$ cat config.mk
export PLATFORM = asap7
export DESIGN_NAME = noc_output_port
export DESIGN_NICKNAME = d
export VERILOG_FILES = /design/src/rtl/noc_pkg.sv /design/src/rtl/noc_output_port_credit.sv /design/src/rtl/noc_output_port.sv
export SDC_FILE = /design/constraint.sdc
export NUM_CORES = 1
export LEC_CHECK = 0
export BUFFER_PORTS_ARGS = -buffer_cell BUFx2_ASAP7_75t_R
export CORE_MARGIN = 2
export CORE_UTILIZATION = 50
export CORNER = BC
export DETAILED_ROUTE_END_ITERATION = 6
export HOLD_SLACK_MARGIN = 3.0
export PLACE_DENSITY = 0.75
export SLEW_MARGIN = 20
export SYNTH_ARGS = -nofsm -noshare
export SYNTH_HDL_FRONTEND = slang
export SYNTH_SLANG_ARGS = --single-unit
$ cat constraint.sdc
# times in ps, capacitances in fF
create_clock -name clk -period 180 [get_ports clk]
set_input_delay 27 -clock clk [delete_from_list [all_inputs] [get_ports clk]]
set_output_delay 27 -clock clk [all_outputs]
set_load 2 [all_outputs]
$ cat src/rtl/noc_pkg.sv
// Shared flit framing types and widths for the NoC router port logic.
package noc_pkg;

  localparam int unsigned FLIT_W = 16;
  localparam int unsigned FT_W   = 2;

  typedef enum logic [FT_W-1:0] {
    FT_BODY   = 2'b00,
    FT_TAIL   = 2'b01,
    FT_HEAD   = 2'b10,
    FT_SINGLE = 2'b11
  } flit_type_e;

  typedef struct packed {
    flit_type_e              ftype;
    logic [FLIT_W-FT_W-1:0]  payload;
  } flit_t;

  typedef enum logic {
    ST_IDLE   = 1'b0,
    ST_PACKET = 1'b1
  } outport_state_e;

endpackage

$ cat src/rtl/noc_output_port_credit.sv
// Credit counter mirroring the downstream buffer occupancy; saturates at MAX.
module noc_credit_counter #(
  parameter int unsigned INIT = 5,
  parameter int unsigned MAX  = 5
) (
  input  logic                       clk,
  input  logic                       rst,
  input  logic                       inc,
  input  logic                       dec,
  output logic [$clog2(MAX+1)-1:0]   count,
  output logic                       overflow_c
);

  localparam int unsigned CW = $clog2(MAX + 1);

  // A return at MAX without a matching consume has nowhere to go.
  assign overflow_c = inc && !dec && (count == CW'(MAX));

  always_ff @(posedge clk) begin
    if (rst) begin
      count <= CW'(INIT);
    end else if (inc && !dec && (count != CW'(MAX))) begin
      count <= count + CW'(1);
    end else if (dec && !inc) begin
      count <= count - CW'(1);
    end
  end

endmodule

$ cat src/rtl/noc_output_port.sv
// Router output port: skid FIFO, credit-gated link push and packet framing tracker.
// Optional NOC_OUTPORT_STATS_EN adds flit_cnt_o / stall_cnt_o counters.
module noc_output_port
  import noc_pkg::*;
#(
  parameter int unsigned WIDTH     = FLIT_W,
  parameter int unsigned CREDITS   = 5,
  parameter int unsigned BUF_DEPTH = 2
) (
  input  logic                          clk,
  input  logic                          rst,
  input  logic [WIDTH-1:0]              data_i,
  input  logic                          valid_i,
  output logic                          ready_o,
  output logic [WIDTH-1:0]              data_o,
  output logic                          write_en_o,
  input  logic                          credit_i,
  output logic                          pkt_active_o,
  output logic [$clog2(CREDITS+1)-1:0]  credits_o,
  output logic                          error_o
`ifdef NOC_OUTPORT_STATS_EN
  ,
  output logic [31:0]                   flit_cnt_o,
  output logic [31:0]                   stall_cnt_o
`endif
);

  localparam int unsigned PW = (BUF_DEPTH > 1) ? $clog2(BUF_DEPTH) : 1;
  localparam int unsigned NW = $clog2(BUF_DEPTH + 1);

  logic [WIDTH-1:0] mem [BUF_DEPTH];
  logic [PW-1:0]    wr_ptr, rd_ptr;
  logic [NW-1:0]    count;
  logic             accept, send, credit_ovf_c, fsm_err;
  flit_type_e       in_type;
  outport_state_e   state, next_state;

  function automatic logic [PW-1:0] ptr_inc(input logic [PW-1:0] p);
    return (p == PW'(BUF_DEPTH - 1)) ? '0 : p + PW'(1);
  endfunction

  // ready uses the pre-pop count, so a full FIFO never takes a flit.
  assign ready_o = !rst && (count != NW'(BUF_DEPTH));
  assign accept  = valid_i && ready_o;
  assign send    = (count != '0) && (credits_o != '0);
  assign in_type = flit_type_e'(data_i[WIDTH-1 -: FT_W]);

  always_ff @(posedge clk) begin
    if (rst) begin
      wr_ptr <= '0;
      rd_ptr <= '0;
      count  <= '0;
    end else begin
      if (accept) wr_ptr <= ptr_inc(wr_ptr);
      if (send)   rd_ptr <= ptr_inc(rd_ptr);
      count <= count + NW'(accept) - NW'(send);
    end
  end

  always_ff @(posedge clk) begin
    if (accept) mem[wr_ptr] <= data_i;
  end

  // Link side: data_o holds the last flit between pushes.
  always_ff @(posedge clk) begin
    if (rst) begin
      write_en_o <= 1'b0;
      data_o     <= '0;
    end else begin
      write_en_o <= send;
      if (send) data_o <= mem[rd_ptr];
    end
  end

  noc_credit_counter #(
    .INIT (CREDITS),
    .MAX  (CREDITS)
  ) u_credit (
    .clk        (clk),
    .rst        (rst),
    .inc        (credit_i),
    .dec        (send),
    .count      (credits_o),
    .overflow_c (credit_ovf_c)
  );

  always_ff @(posedge clk) begin
    if (rst) state <= ST_IDLE;
    else     state <= next_state;
  end

  // Framing tracks accepted flits; bad framing flags an error but the flit is kept.
  always_comb begin
    next_state = state;
    fsm_err    = 1'b0;
    if (accept) begin
      case (state)
        ST_IDLE: begin
          if (in_type == FT_HEAD)        next_state = ST_PACKET;
          else if (in_type != FT_SINGLE) fsm_err    = 1'b1;
        end
        ST_PACKET: begin
          if (in_type == FT_TAIL)        next_state = ST_IDLE;
          else if (in_type != FT_BODY)   fsm_err    = 1'b1;
        end
        default: next_state = ST_IDLE;
      endcase
    end
  end

  assign pkt_active_o = (state == ST_PACKET);

  always_ff @(posedge clk) begin
    if (rst)                             error_o <= 1'b0;
    else if (fsm_err || credit_ovf_c)    error_o <= 1'b1;
  end

`ifdef NOC_OUTPORT_STATS_EN
  always_ff @(posedge clk) begin
    if (rst) begin
      flit_cnt_o  <= '0;
      stall_cnt_o <= '0;
    end else begin
      if (send) flit_cnt_o <= flit_cnt_o + 32'd1;
      if ((count != '0) && (credits_o == '0)) stall_cnt_o <= stall_cnt_o + 32'd1;
    end
  end
`endif

endmodule
# Word-level counts from Yosys, hierarchy flattened
# Memories as Yosys holds them, arrays and structs flattened. A register that Yosys moved wholly into a read port is not among the register bits.
# Index checks and enable logic that the tools add are counted.
# Widths: inputs -> output; s select.
# classes
n_addsub	6
eq_ne	6
mux	15
bitwise	1
n_reduce_logical	15
# ops
cell	n
$mux 1	11
$logic_and 1x1->1	7
$mux 3	2
$reduce_bool 2->1	3
$ne 2x2->1 const B	2
$pmux 1 s2	2
$add 3x1->3 const B	1
$eq 3x3->1 const B	1
$logic_not 1->1	3
$ne 3x3->1 const B	1
$reduce_bool 3->1	1
$sub 3x1->3 const B	1
$add 1x1->1 const B	2
$add 2x1->2	1
$eq 2x1->1 const B	1
$eq 2x2->1 const B	1
$sub 2x1->2	1
$logic_or 1x1->1	1
$not 1->1	1
# word_totals
register_bits	10
mem_bits_rw	32
output_inout_bits	23
elab_cells	51
mem_count	1
# memory_table
name	words	word_bits	rd	rd_ports_with_merged_regs	write_ports	line_no	rtl
mem	2	16	1	1	1	noc_output_port.sv:31	logic [WIDTH-1:0] mem [BUF_DEPTH];

# Depth between registers and ports, before layout
# Gate-level depths: netlist of the first run.
# logic_depth
word_depth	6
ltp_mapped	7
ltp_nobuf	4

# Hierarchy
# From an unflattened synthesis of the first run, not the netlist that was laid out.
# hier_totals
cells_unflattened	295
area_unflattened_um2	39.016
# by_module_without_submodules
module	n_inst	cells_per_inst	area_each_um2
noc_output_port	1	270	36.027
noc_credit_counter	1	25	2.989

# Least setup slack after synthesis of the first run
# No wires, ideal clock.
# synth_timing
path_type	register to register
from	register u_credit.count[1]
to	register rd_ptr
setup_time_ps	15.0
t_arrival_ps	146.4
required_ps	165.0
slack_ps	18.6
path_stages_with_launch	7
path_buffers	2
path_cell_list	DFFHQNx1 > BUFx4f > NAND3x1 > OA21x2 > BUFx3 > XNOR2x2 > AND2x2
# synth_via
elab_chain_cells	2
# synth_rtl
item	line_no	rtl
from (decl)	noc_output_port_credit.sv:10	output logic [$clog2(MAX+1)-1:0] count,
from (signal assigned)	noc_output_port_credit.sv:21	count <= CW'(INIT);
from (signal assigned)	noc_output_port_credit.sv:23	count <= count + CW'(1);
from (signal assigned)	noc_output_port_credit.sv:25	count <= count - CW'(1);
$reduce_bool 3->1	noc_output_port.sv:45	assign send = (count != '0) && (credits_o != '0);
$logic_and 1x1->1	noc_output_port.sv:45	
to (signal assigned)	noc_output_port.sv:55	if (send) rd_ptr <= ptr_inc(rd_ptr);
to (decl)	noc_output_port.sv:32	logic [PW-1:0] wr_ptr, rd_ptr;
# No other way between the ends.
# A chain may end at the register's enable or synchronous reset.

# Worst setup path in the final report of the first run
# layout_timing
from	register count[0]
to	register error_o
# layout_via
elab_chain_cells	6
# layout_rtl
item	line_no	rtl
from (decl)	noc_output_port.sv:33	logic [NW-1:0] count;
from (signal assigned)	noc_output_port.sv:56	count <= count + NW'(accept) - NW'(send);
$reduce_bool 2->1	noc_output_port.sv:45	
$logic_and 1x1->1	noc_output_port.sv:45	
$logic_not 1->1	noc_output_port_credit.sv:17	assign overflow_c = inc && !dec && (count == CW'(MAX));
$logic_and 1x1->1 (2 in series)	noc_output_port_credit.sv:17	
$logic_or 1x1->1 *	noc_output_port.sv:115	else if (fsm_err || credit_ovf_c) error_o <= 1'b1;
to (signal assigned)	noc_output_port.sv:114	if (rst) error_o <= 1'b0;
to (signal assigned)	noc_output_port.sv:115	
to (decl)	noc_output_port.sv:20	output logic error_o
# Every way passes the cells marked *; elsewhere a longest branch is shown, timed or not.

==> results.py, run 1 <==
metrics = {
    "setup_path": {
        "cpMaxStageDelayCell": "DFFHQNx1",
        "cp.buffers_inverters": 3,
        "slowest_delay_ps": 44,
        "cpLargestDelayFamily": "simple AND/OR/NAND/NOR gates",
        "setup.worst_path.start": "count[0]$_SDFF_PP0_",
        "rr_worst_depth": 7,
        "worst-endpoint-required_ps": 217,
        "r2r_setup_slack_ps": 6,
        "crit_top_cell": "BUFx3",
        "cp-endpoint": "error_o$_SDFFE_PP0P_",
        "crit_fanout": 7,
        "cp.depth": 7,
        "startpoint_type": "flip-flop",
        "cp-end-kind": "flip-flop",
        "r2r-start": "count[0]$_SDFF_PP0_",
        "path_cells": "BUFx6f > BUFx3 > BUFx3 > NAND3x1 > OR4x1 > OA211x2 > NOR2x1",
        "r2r-end": "error_o$_SDFFE_PP0P_",
        "arrival_ps": 211,
        "crit_type": "flip-flop to flip-flop",
    },
    "routing": {
        "drtIter0Drc": 83,
        "viasPerCell": 6.22,
        "drt-m2-wl_um": 291,
        "route.detailed.drc": 0,
        "vias": 2664,
        "wire_per_inst_um": 1.68,
        "wl_m4_um": 49,
        "wl_m3_um": 345,
        "top_layer_used": "M5",
        "ant_nets": 0,
        "finalWirelength_um": 721,
        "drt_first_pass_iters": 3,
    },
    "die": {
        "start_util_pct": 51.8,
        "die_height_um": 12.9,
        "rows": 32,
        "dieArea_um2": 166,
        "ioPinCount": 43,
        "coreArea_um2": 76.0,
        "fp.dieW_um": 12.9,
    },
    "placed_design": {
        "dp_slack_ps": 15.0,
        "place.gp.congestion": 0.537,
        "dpl.hpwl_um": 525,
        "numPortBuffers": 42,
    },
    "clocking": {
        "cts_buffer_depth": 2,
        "cts_htree_levels": 3,
        "cts-buffers-inserted": 9,
        "cts_tree": "done",
        "clockRootBuffer": "BUFx2",
        "cts.clk_slew.worst_paths_ps": 22,
        "cts.sinks": 58,
        "clk_latency_ps": 44,
    },
    "grt": {
        "grt_max_degree": 20,
        "grt_pass1_wl_um": 1180,
        "grt_pass1_vias": 2524,
        "grtUsageTotal_pct": 5.49,
        "grt-ovfl-total": 0,
    },
    "yosys": {
        "postSynthAreaPerCell_um2": 0.131,
        "synth_common_cells": "DFFHQNx1, INVx1, OA211x2, OR3x1, OA21x2",
        "async_reset_ff_share_pct": 0,
        "synth_area_um2": 39.4,
        "synth_area_leaders": "DFFHQNx1, AOI211x1, INVx1",
        "yosys.area.top_type_share_pct": 43.0,
        "ys.flop_type": "DFFHQNx1",
        "synthCells": 301,
        "synth.net_count": 321,
        "synth-seq-cells": 58,
        "ys_warn_count": 1,
        "yosys.area.top_type": "DFFHQNx1",
        "yosysMostFrequentCell": "DFFHQNx1",
        "yosysUniqueCellTypes": 32,
        "yosysSeqAreaShare_pct": 43.0,
    },
    "sta": {
        "timing.hold.ws_ps": 4.83,
        "finalHoldViolCount": 0,
        "tightest_slew_ps": 79.6,
        "fin_ws_ps": 5.82,
        "rsz0062_at_grt": "no",
        "final-setup-viol-count": 0,
        "min_period_ps": 174,
        "finalCritPeriodShare_pct": 96.8,
        "timing.fmax_mhz": 5740,
        "relSlewSlack_pct": 75.1,
        "maxSlewViolCount": 0,
        "setup_tns_ps": 0,
        "skew_ps": 3.41,
    },
    "status": {
        "status": "complete, no violations",
    },
    "run": {
        "max_cap_viol_count": 0,
    },
    "pwr": {
        "p_leak_nw": 26.8,
        "cellPowerDensity_nw_per_um2": 28000,
        "vdd_ir_drop_max_mv": 7.14,
    },
    "layout": {
        "nets": 379,
        "utilization_pct": 60.4,
        "antenna_cells": 0,
        "area_delta_synth_final_pct": 16.8,
        "drive_above_1_share_pct": 44.2,
    },
    "worst_hold_path": {
        "hold_class": "primary input to flip-flop",
    },
}
[final cells by class]
cell class	instances	area (um2)
Sequential cell	58	16.9
Clock buffer	15	1.27
Tap cell	64	1.87
Fill cell	420	30.1
Multi-Input combinational cell	162	17.6
Clock inverter	1	0.0729
Timing Repair Buffer	69	5.55
Inverter	59	2.65
[how the worst min path moves through the flow]
stage	cells after the start	start	slack [ps]	endpoint
finish	3	data_i[2]	5	mem[0][2]$_DFFE_PP_
global route	3	data_i[3]	3	mem[0][3]$_DFFE_PP_
CTS	3	data_i[5]	4	mem[0][5]$_DFFE_PP_
detailed placement	1	mem[1][15]$_DFFE_PP_	34	mem[1][15]$_DFFE_PP_
global placement	1	mem[1][15]$_DFFE_PP_	34	mem[1][15]$_DFFE_PP_
floorplan	1	mem[1][15]$_DFFE_PP_	33	mem[1][15]$_DFFE_PP_
[worst reg2reg max path: stages (launching register included)]
cell and delay [ps]:
DFFHQNx1 44, BUFx6f 17, BUFx3 13, BUFx3 14, NAND3x1 16, OR4x1 29
OA211x2 27, NOR2x1 8
[power breakdown]
| group | switching (mW) | internal [mW] |
|---|---|---|
| sequential | 0.0483 | 0.614 |
| clock | 0.174 | 0.136 |
| combinational | 0.140 | 0.176 |
| total | 0.363 | 0.925 |
[kinds of logic after synthesis]
| logic type | share of synthesized area, % |
|---|---|
| AO/OA/AOI/OAI | 26.7 |
| XOR/XNOR | 0.815 |
| adder cells (fa/ha/maj) | 0.333 |
| buffers and inverters | 12.4 |
| flip-flops | 43.0 |
| AND/OR/NAND/NOR | 16.9 |
[state kept, by name, summed over array words and instances (netlist names)]
name and cells:
mem 32, rd_ptr 1, wr_ptr 1, u_credit.count 3, write_en_o 1, data_o 16, pkt_active_o 1, error_o 1
count 2
[metrics by stage]
step,area (um2),power [mW],instances
3_3_place_gp,43.6,0.986,400
4_1_cts,45.2,1.29,419
3_5_place_dp,43.6,0.989,400
5_1_grt,46.0,1.33,428
2_1_floorplan,39.4,0.934,301
6_report,46.0,1.29,428
[placed cells by master, fill, tap and decap left out]
cell type	count
AO221x1	2
AND4x1	2
OR4x1	3
AO211x2	1
OA21x2	19
AO21x2	8
NAND3x1	2
AO22x1	1
BUFx4f	4
DFFHQNx1	58
BUFx3	16
AND2x2	2
INVx1	57
AND3x1	18
MAJx2	1
OA211x2	21
INVx3	2
AO21x1	13
AO32x1	1
OR3x1	20
AOI211x1	16
OAI21x1	2
AND2x4	1
XNOR2x2	2
BUFx6f	4
NAND2x2	1
AOI21x1	3
NAND2x1	2
BUFx2	60
OR2x2	17
NOR2x1	3
INVx4	1
NOR2x2	1
[routing by layer]
| layer | up-vias | track usage, % |
|---|---|---|
| M1 | 1124 | - |
| M2 | 1397 | 11.4 |
| M3 | 109 | 10.8 |
| M4 | 34 | 2.04 |
| M5 | 0 | 2.66 |
| M6 | 0 | 0 |
| M7 | - | 0 |
[timing repair]
action                                  in CTS  in global routing
gates resized for setup                      1                  2
endpoints found under the setup margin       1                  1
hold buffers                                 3                  5
endpoints found under the hold margin        3                  5
setup buffers                                0                  4
Power figures use the tool's default switching activity.
==> run 2: changes to the inputs <==
--- a/config.mk
+++ b/config.mk
@@ -5,14 +5,15 @@
 export SDC_FILE = /design/constraint.sdc
 export NUM_CORES = 1
 export LEC_CHECK = 0
+export ABC_AREA = 1
 export BUFFER_PORTS_ARGS = -buffer_cell BUFx2_ASAP7_75t_R
 export CORE_MARGIN = 2
-export CORE_UTILIZATION = 50
+export CORE_UTILIZATION = 57
 export CORNER = BC
 export DETAILED_ROUTE_END_ITERATION = 6
 export HOLD_SLACK_MARGIN = 3.0
-export PLACE_DENSITY = 0.75
-export SLEW_MARGIN = 20
+export PLACE_DENSITY = 0.84
+export SLEW_MARGIN = 5
 export SYNTH_ARGS = -nofsm -noshare
 export SYNTH_HDL_FRONTEND = slang
 export SYNTH_SLANG_ARGS = --single-unit
==> run 2 against run 1 <==
Effect of this change: first-iteration DRC count is 31% lower; cell count is 5.1% higher; setup slack worse by 2.2 ps; die area is 8.4% lower; core utilization is 11 points higher; worst hold slack better by 2.2 ps; highest routed layer unchanged; sequential power is 53% higher; register-to-register slack worse by 2 ps; synthesized area is 0.30% higher.
==> results.py, run 2 <==
metrics = {
    "routing": {
        "ant_nets": 0,
        "finalWirelength_um": 699,
        "viasPerCell": 6.01,
        "drt_first_pass_iters": 3,
        "route.detailed.drc": 0,
        "wire_per_inst_um": 1.55,
        "vias": 2703,
        "drtIter0Drc": 57,
    },
    "die": {
        "ioPinCount": 43,
        "coreArea_um2": 66.9,
        "fp.dieW_um": 12.3,
        "die_height_um": 12.3,
        "start_util_pct": 59.0,
        "rows": 30,
        "dieArea_um2": 152,
    },
    "layout": {
        "antenna_cells": 0,
        "stdcell_count": 450,
        "utilization_pct": 71.7,
        "layout_commonest_cell": "BUFx2",
        "area_delta_synth_final_pct": 21.6,
        "mostFrequentLayoutCells": "BUFx2, DFFHQNx1, NAND2x1, INVx1, OA21x2",
        "num-fill-cells": 356,
        "nets": 405,
        "top_register": "mem",
        "largest_reg_flops": 32,
        "drive_above_1_share_pct": 43.3,
        "reg_top3": "mem (32), data_o (16), u_credit.count (3)",
    },
    "yosys": {
        "synth-seq-cells": 58,
        "synth.net_count": 331,
        "yosysMostFrequentCell": "DFFHQNx1",
        "postSynthAreaPerCell_um2": 0.127,
        "async_reset_ff_share_pct": 0,
        "synth_common_cells": "DFFHQNx1, NAND2x1, INVx1, OA21x2",
        "yosysUniqueCellTypes": 30,
        "yosysSeqAreaShare_pct": 42.8,
        "yosys.area.top_type_share_pct": 42.8,
        "synthCells": 311,
        "ys_warn_count": 1,
        "ys.flop_type": "DFFHQNx1",
        "synth_area_leaders": "DFFHQNx1, NAND2x1, OA21x2",
        "synth_area_um2": 39.5,
        "yosys.area.top_type": "DFFHQNx1",
    },
    "clocking": {
        "clk_latency_ps": 44,
        "cts_buffer_depth": 2,
        "clockRootBuffer": "BUFx2",
        "cts.clk_slew.worst_paths_ps": 24,
        "cts-buffers-inserted": 9,
        "cts.sinks": 58,
        "cts_tree": "done",
        "cts_htree_levels": 3,
    },
    "pwr": {
        "p_int_mw": 1.79,
        "clkPwrFrac_pct": 15.6,
        "power_mw": 2.74,
        "p_leak_nw": 30.7,
        "switching_share_pct": 34.5,
        "vdd_ir_drop_max_mv": 12.2,
        "cellPowerDensity_nw_per_um2": 57000,
        "power.switching_uw": 944,
        "seq_power_share_pct": 37.1,
        "p_comb_share_pct": 47.3,
    },
    "setup_path": {
        "worst-endpoint-required_ps": 217,
        "slowest_delay_ps": 47,
        "crit_fanout": 5,
        "startpoint_type": "flip-flop",
        "arrival_ps": 213,
        "crit_type": "flip-flop to flip-flop",
        "cp-end-kind": "flip-flop",
        "cpMaxStageDelayCell": "DFFHQNx1",
        "cpLargestDelayFamily": "flip-flops",
        "cp.buffers_inverters": 3,
        "path_cells": "INVx1 > AO21x2 > NOR2x2 > INVx2 > OR2x6 > BUFx4f > NAND2x1 > OA21x2",
    },
    "sta": {
        "min_period_ps": 176,
        "maxSlewViolCount": 0,
        "finalCritPeriodShare_pct": 98.0,
        "finalHoldViolCount": 0,
        "tightest_slew_ps": 71.6,
        "skew_ps": 3.32,
        "setup_tns_ps": 0,
        "timing.fmax_mhz": 5670,
        "timing.hold.ws_ps": 7.04,
        "relSlewSlack_pct": 77.6,
        "final-setup-viol-count": 0,
    },
    "status": {
        "status": "complete, no violations",
    },
    "grt": {
        "grt_max_degree": 29,
        "grt_pass1_vias": 2486,
        "grt_pass1_wl_um": 1120,
        "grt-ovfl-total": 0,
        "grtUsageTotal_pct": 5.69,
    },
    "run": {
        "max_cap_viol_count": 0,
    },
    "worst_hold_path": {
        "hold_class": "primary input to flip-flop",
    },
    "placed_design": {
        "dp.cells": 411,
        "dpl.hpwl_um": 509,
        "place.gp.congestion": 0.523,
        "numPortBuffers": 42,
    },
}
==> run 2: cell types whose count changed after synthesis, moves of 10 or more <==
cell and delta:
INVx1 -10, OR2x2 -16, OA21x2 +16, AOI211x1 -16, OR3x1 -20, NAND2x1 +54
==> run 2: final timing paths <==
check                                             to                start  slack, ps  cells after the start
worst max-delay path             mem[1][3]$_DFFE_PP_  count[1]$_SDFF_PP0_          4                      8
worst min-delay path            mem[1][12]$_DFFE_PP_           data_i[12]          7                      3
worst max register to register   mem[1][3]$_DFFE_PP_  count[1]$_SDFF_PP0_          4                      8
worst min register to register   mem[1][9]$_DFFE_PP_  mem[1][9]$_DFFE_PP_         45                      2
==> run 2: power groups by stage <==
| stage | Clock, mW | Sequential (mW) | Combinational, mW |
|---|---|---|---|
| after floorplan | 0 | 1.02 | 1.06 |
| after global placement | 0 | 1.04 | 1.26 |
| after detailed placement | 0 | 1.04 | 1.28 |
| after CTS | 0.428 | 1.02 | 1.29 |
| after global routing | 0.446 | 1.03 | 1.36 |
| final | 0.427 | 1.01 | 1.30 |
==> run 2: logic make-up after synthesis <==
group | after synthesis | share of synthesized area [%]
compound gates | 81 | 21.3
xor+xnor | 2 | 0.849
fa+ha+maj | 1 | 0.332
buf+inv | 71 | 11.4
flops | 58 | 42.8
simple gates | 98 | 23.3
==> run 2: what timing repair did <==
item,in CTS,in global routing
hold buffers,17,0
setup buffers,0,4
endpoints found under the hold margin,21,0
gates resized for setup,0,7
endpoints found under the setup margin,0,15
==> run 2: final cells by class <==
class                           instances  area [um2]  share of cell area (%)
Sequential cell                        58        16.9                    35.2
Inverter                               50        2.32                    4.83
Tap cell                               60        1.75                    3.65
Clock buffer                           14        1.75                    3.65
Timing Repair Buffer                   84        6.98                    14.6
Multi-Input combinational cell        182        18.1                    37.8
Clock inverter                          2       0.146                   0.304
==> run 2: tightest hold or removal path, stage by stage <==
cell	delay, ps
BUFx2	10
BUFx2	13
OA21x2	16
==> run 2: metrics by stage <==
step / instance area, um2 / setup slack, ps
4_1_cts: 47.2 / 0.619
5_1_grt: 48.0 / -0.801
3_5_place_dp: 44.1 / -3.27
3_3_place_gp: 44.1 / -0.840
6_report: 48.0 / 3.64
2_1_floorplan: 39.5 / -0.187
==> run 2: metal layers <==
metal  wire length [um]  vias to the layer above  share of wire, %  GRT usage [%]
M7                    0                        -                 0              0
M6                    0                        0                 0              0
M5                   31                        0               4.4           2.40
M4                   74                       28                11           2.97
M3                  319                      135                46           10.3
M2                  274                     1406                39           12.4
M1                    -                     1134                 -              -
==> run 3: changes to the inputs <==
--- a/config.mk
+++ b/config.mk
@@ -12,7 +12,7 @@
 export CORNER = BC
 export DETAILED_ROUTE_END_ITERATION = 6
 export HOLD_SLACK_MARGIN = 3.0
-export PLACE_DENSITY = 0.84
+export PLACE_DENSITY = 0.82
 export SLEW_MARGIN = 5
 export SYNTH_ARGS = -nofsm -noshare
 export SYNTH_HDL_FRONTEND = slang
==> run 3 against run 2 <==
Effect of this change: clock skew decreased by 0.35 ps; largest power group unchanged; setup slack got worse by 2.6 ps; flip-flop and latch count is the same; clock-buffer cell count is 1 higher; sequential share of layout area shrank 0.064 points; critical path depth did not move; via count decreased by 0.15%; non-clock buffer count up 2; worst hold slack improved by 0.31 ps.
==> results.py, run 3 (synthesized netlist as in run 2, its figures left out) <==
metrics = {
    "status": {
        "status": "complete, no violations",
    },
    "routing": {
        "ant_nets": 0,
        "wire_per_inst_um": 1.51,
        "drt-m2-wl_um": 262,
        "viasPerCell": 5.97,
        "drt_first_pass_iters": 2,
        "wl_m4_um": 80,
        "wl_m3_um": 307,
        "drtIter0Drc": 116,
        "route.detailed.drc": 0,
        "finalWirelength_um": 683,
        "vias": 2699,
    },
    "grt": {
        "grt-ovfl-total": 0,
        "grt_pass1_wl_um": 1090,
        "grtUsageTotal_pct": 5.52,
        "grt_pass1_vias": 2447,
        "grt_max_degree": 21,
    },
    "layout": {
        "drive_above_1_share_pct": 43.4,
        "mostFrequentLayoutCells": "BUFx2, DFFHQNx1, NAND2x1, INVx1, OA21x2",
        "stdcell_count": 452,
        "reg_top3": "mem (32), data_o (16), u_credit.count (3)",
        "layout_commonest_cell": "BUFx2",
        "antenna_cells": 0,
        "top_register": "mem",
        "area_delta_synth_final_pct": 21.8,
        "nets": 407,
        "utilization_pct": 71.9,
        "num-fill-cells": 360,
        "largest_reg_flops": 32,
    },
    "sta": {
        "setup_tns_ps": 0,
        "tightest_slew_ps": 58.2,
        "final-setup-viol-count": 0,
        "skew_ps": 2.97,
        "maxSlewViolCount": 0,
        "timing.fmax_mhz": 5590,
        "finalCritPeriodShare_pct": 99.4,
        "min_period_ps": 179,
        "rsz0062_at_grt": "yes",
        "fin_ws_ps": 1.07,
        "finalHoldViolCount": 0,
        "relSlewSlack_pct": 81.8,
    },
    "die": {
        "dieArea_um2": 152,
        "coreArea_um2": 66.9,
        "rows": 30,
        "ioPinCount": 43,
        "die_height_um": 12.3,
        "fp.dieW_um": 12.3,
        "start_util_pct": 59.0,
    },
    "pwr": {
        "p_leak_nw": 30.6,
        "cellPowerDensity_nw_per_um2": 57600,
        "power_mw": 2.77,
        "vdd_ir_drop_max_mv": 13.4,
    },
    "setup_path": {
        "arrival_ps": 218,
        "worst-endpoint-required_ps": 219,
        "cp-endpoint": "count[0]$_SDFF_PP0_",
        "cp-end-kind": "flip-flop",
        "startpoint_type": "flip-flop",
        "crit_type": "flip-flop to flip-flop",
        "rr_worst_depth": 8,
        "r2r_setup_slack_ps": 1,
        "setup.worst_path.start": "count[1]$_SDFF_PP0_",
        "r2r-start": "count[1]$_SDFF_PP0_",
        "r2r-end": "count[0]$_SDFF_PP0_",
        "crit_fanout": 4,
    },
    "clocking": {
        "cts_htree_levels": 3,
        "cts.sinks": 58,
        "cts_tree": "done",
        "cts.clk_slew.worst_paths_ps": 23,
        "clockRootBuffer": "BUFx2",
        "cts-buffers-inserted": 9,
        "clk_latency_ps": 45,
        "cts_buffer_depth": 2,
    },
    "placed_design": {
        "dp_slack_ps": -2.05,
        "numPortBuffers": 42,
        "dpl.hpwl_um": 504,
        "dp.cells": 412,
        "place.gp.congestion": 0.532,
    },
    "run": {
        "max_cap_viol_count": 0,
    },
    "worst_hold_path": {
        "hold-path-cell-count": 3,
        "hold_class": "primary input to flip-flop",
    },
}
==> run 3: how the worst min path moves through the flow <==
stage                        start                              to  slack (ps)
4_1_cts                        rst  u_credit.count[1]$_SDFFE_PP0P_           3
6_report                 data_i[7]             mem[1][7]$_DFFE_PP_           7
3_5_place_dp   mem[1][6]$_DFFE_PP_             mem[1][6]$_DFFE_PP_          44
2_1_floorplan            data_i[0]             mem[1][0]$_DFFE_PP_          33
5_1_grt                  data_i[7]             mem[1][7]$_DFFE_PP_           5
3_3_place_gp   mem[1][6]$_DFFE_PP_             mem[1][6]$_DFFE_PP_          44
==> run 3: repair_timing <==
action                                 4_1_cts  5_1_grt
setup buffers                                0        4
gates resized for setup                      0        4
hold buffers                                16        1
endpoints found under the hold margin       18        1
setup endpoints to repair                    0       19
==> run 3: power by group <==
group / total (mW) / switching, mW / internal, mW / leakage, nW
combinational: 1.29 / 0.641 / 0.649 / 19.9
clock: 0.465 / 0.185 / 0.281 / 1.76
sequential: 1.01 / 0.110 / 0.903 / 8.91
total: 2.77 / 0.936 / 1.83 / 30.6
==> run 3: stage by stage <==
stage | cell area (um2) | hold WS (ps)
finish | 48.1 | 7.35
global route | 48.1 | 4.82
CTS | 47.3 | 3.49
detailed placement | 44.0 | 44.4
global placement | 44.0 | 44.5
floorplan | 39.5 | 32.6
==> run 3: per-layer routing <==
layer	track usage [%]	part of all wire, %
M7	0	0
M6	0	0
M5	2.51	4.8
M4	2.68	12
M3	9.60	45
M2	12.5	38
==> run 3: area by class of cell <==
cell class                 instances  area (um2)  share of cell area (%)
multi-input combinational        182        18.1                    37.7
sequential                        58        16.9                    35.2
timing repair buffer              86        6.88                    14.3
inverter                          50        2.30                    4.79
clock buffer                      15        2.03                    4.21
tap                               60        1.75                    3.64
clock inverter                     1      0.0729                   0.152
==> run 3: critical path, cell delays in order (launching register included) <==
cell	delay, ps
DFFHQNx1	47
INVx1	11
AO21x2	23
NOR2x2	12
BUFx3	16
XOR2x1	17
NOR2x1	17
INVx1	9
AND3x2	20
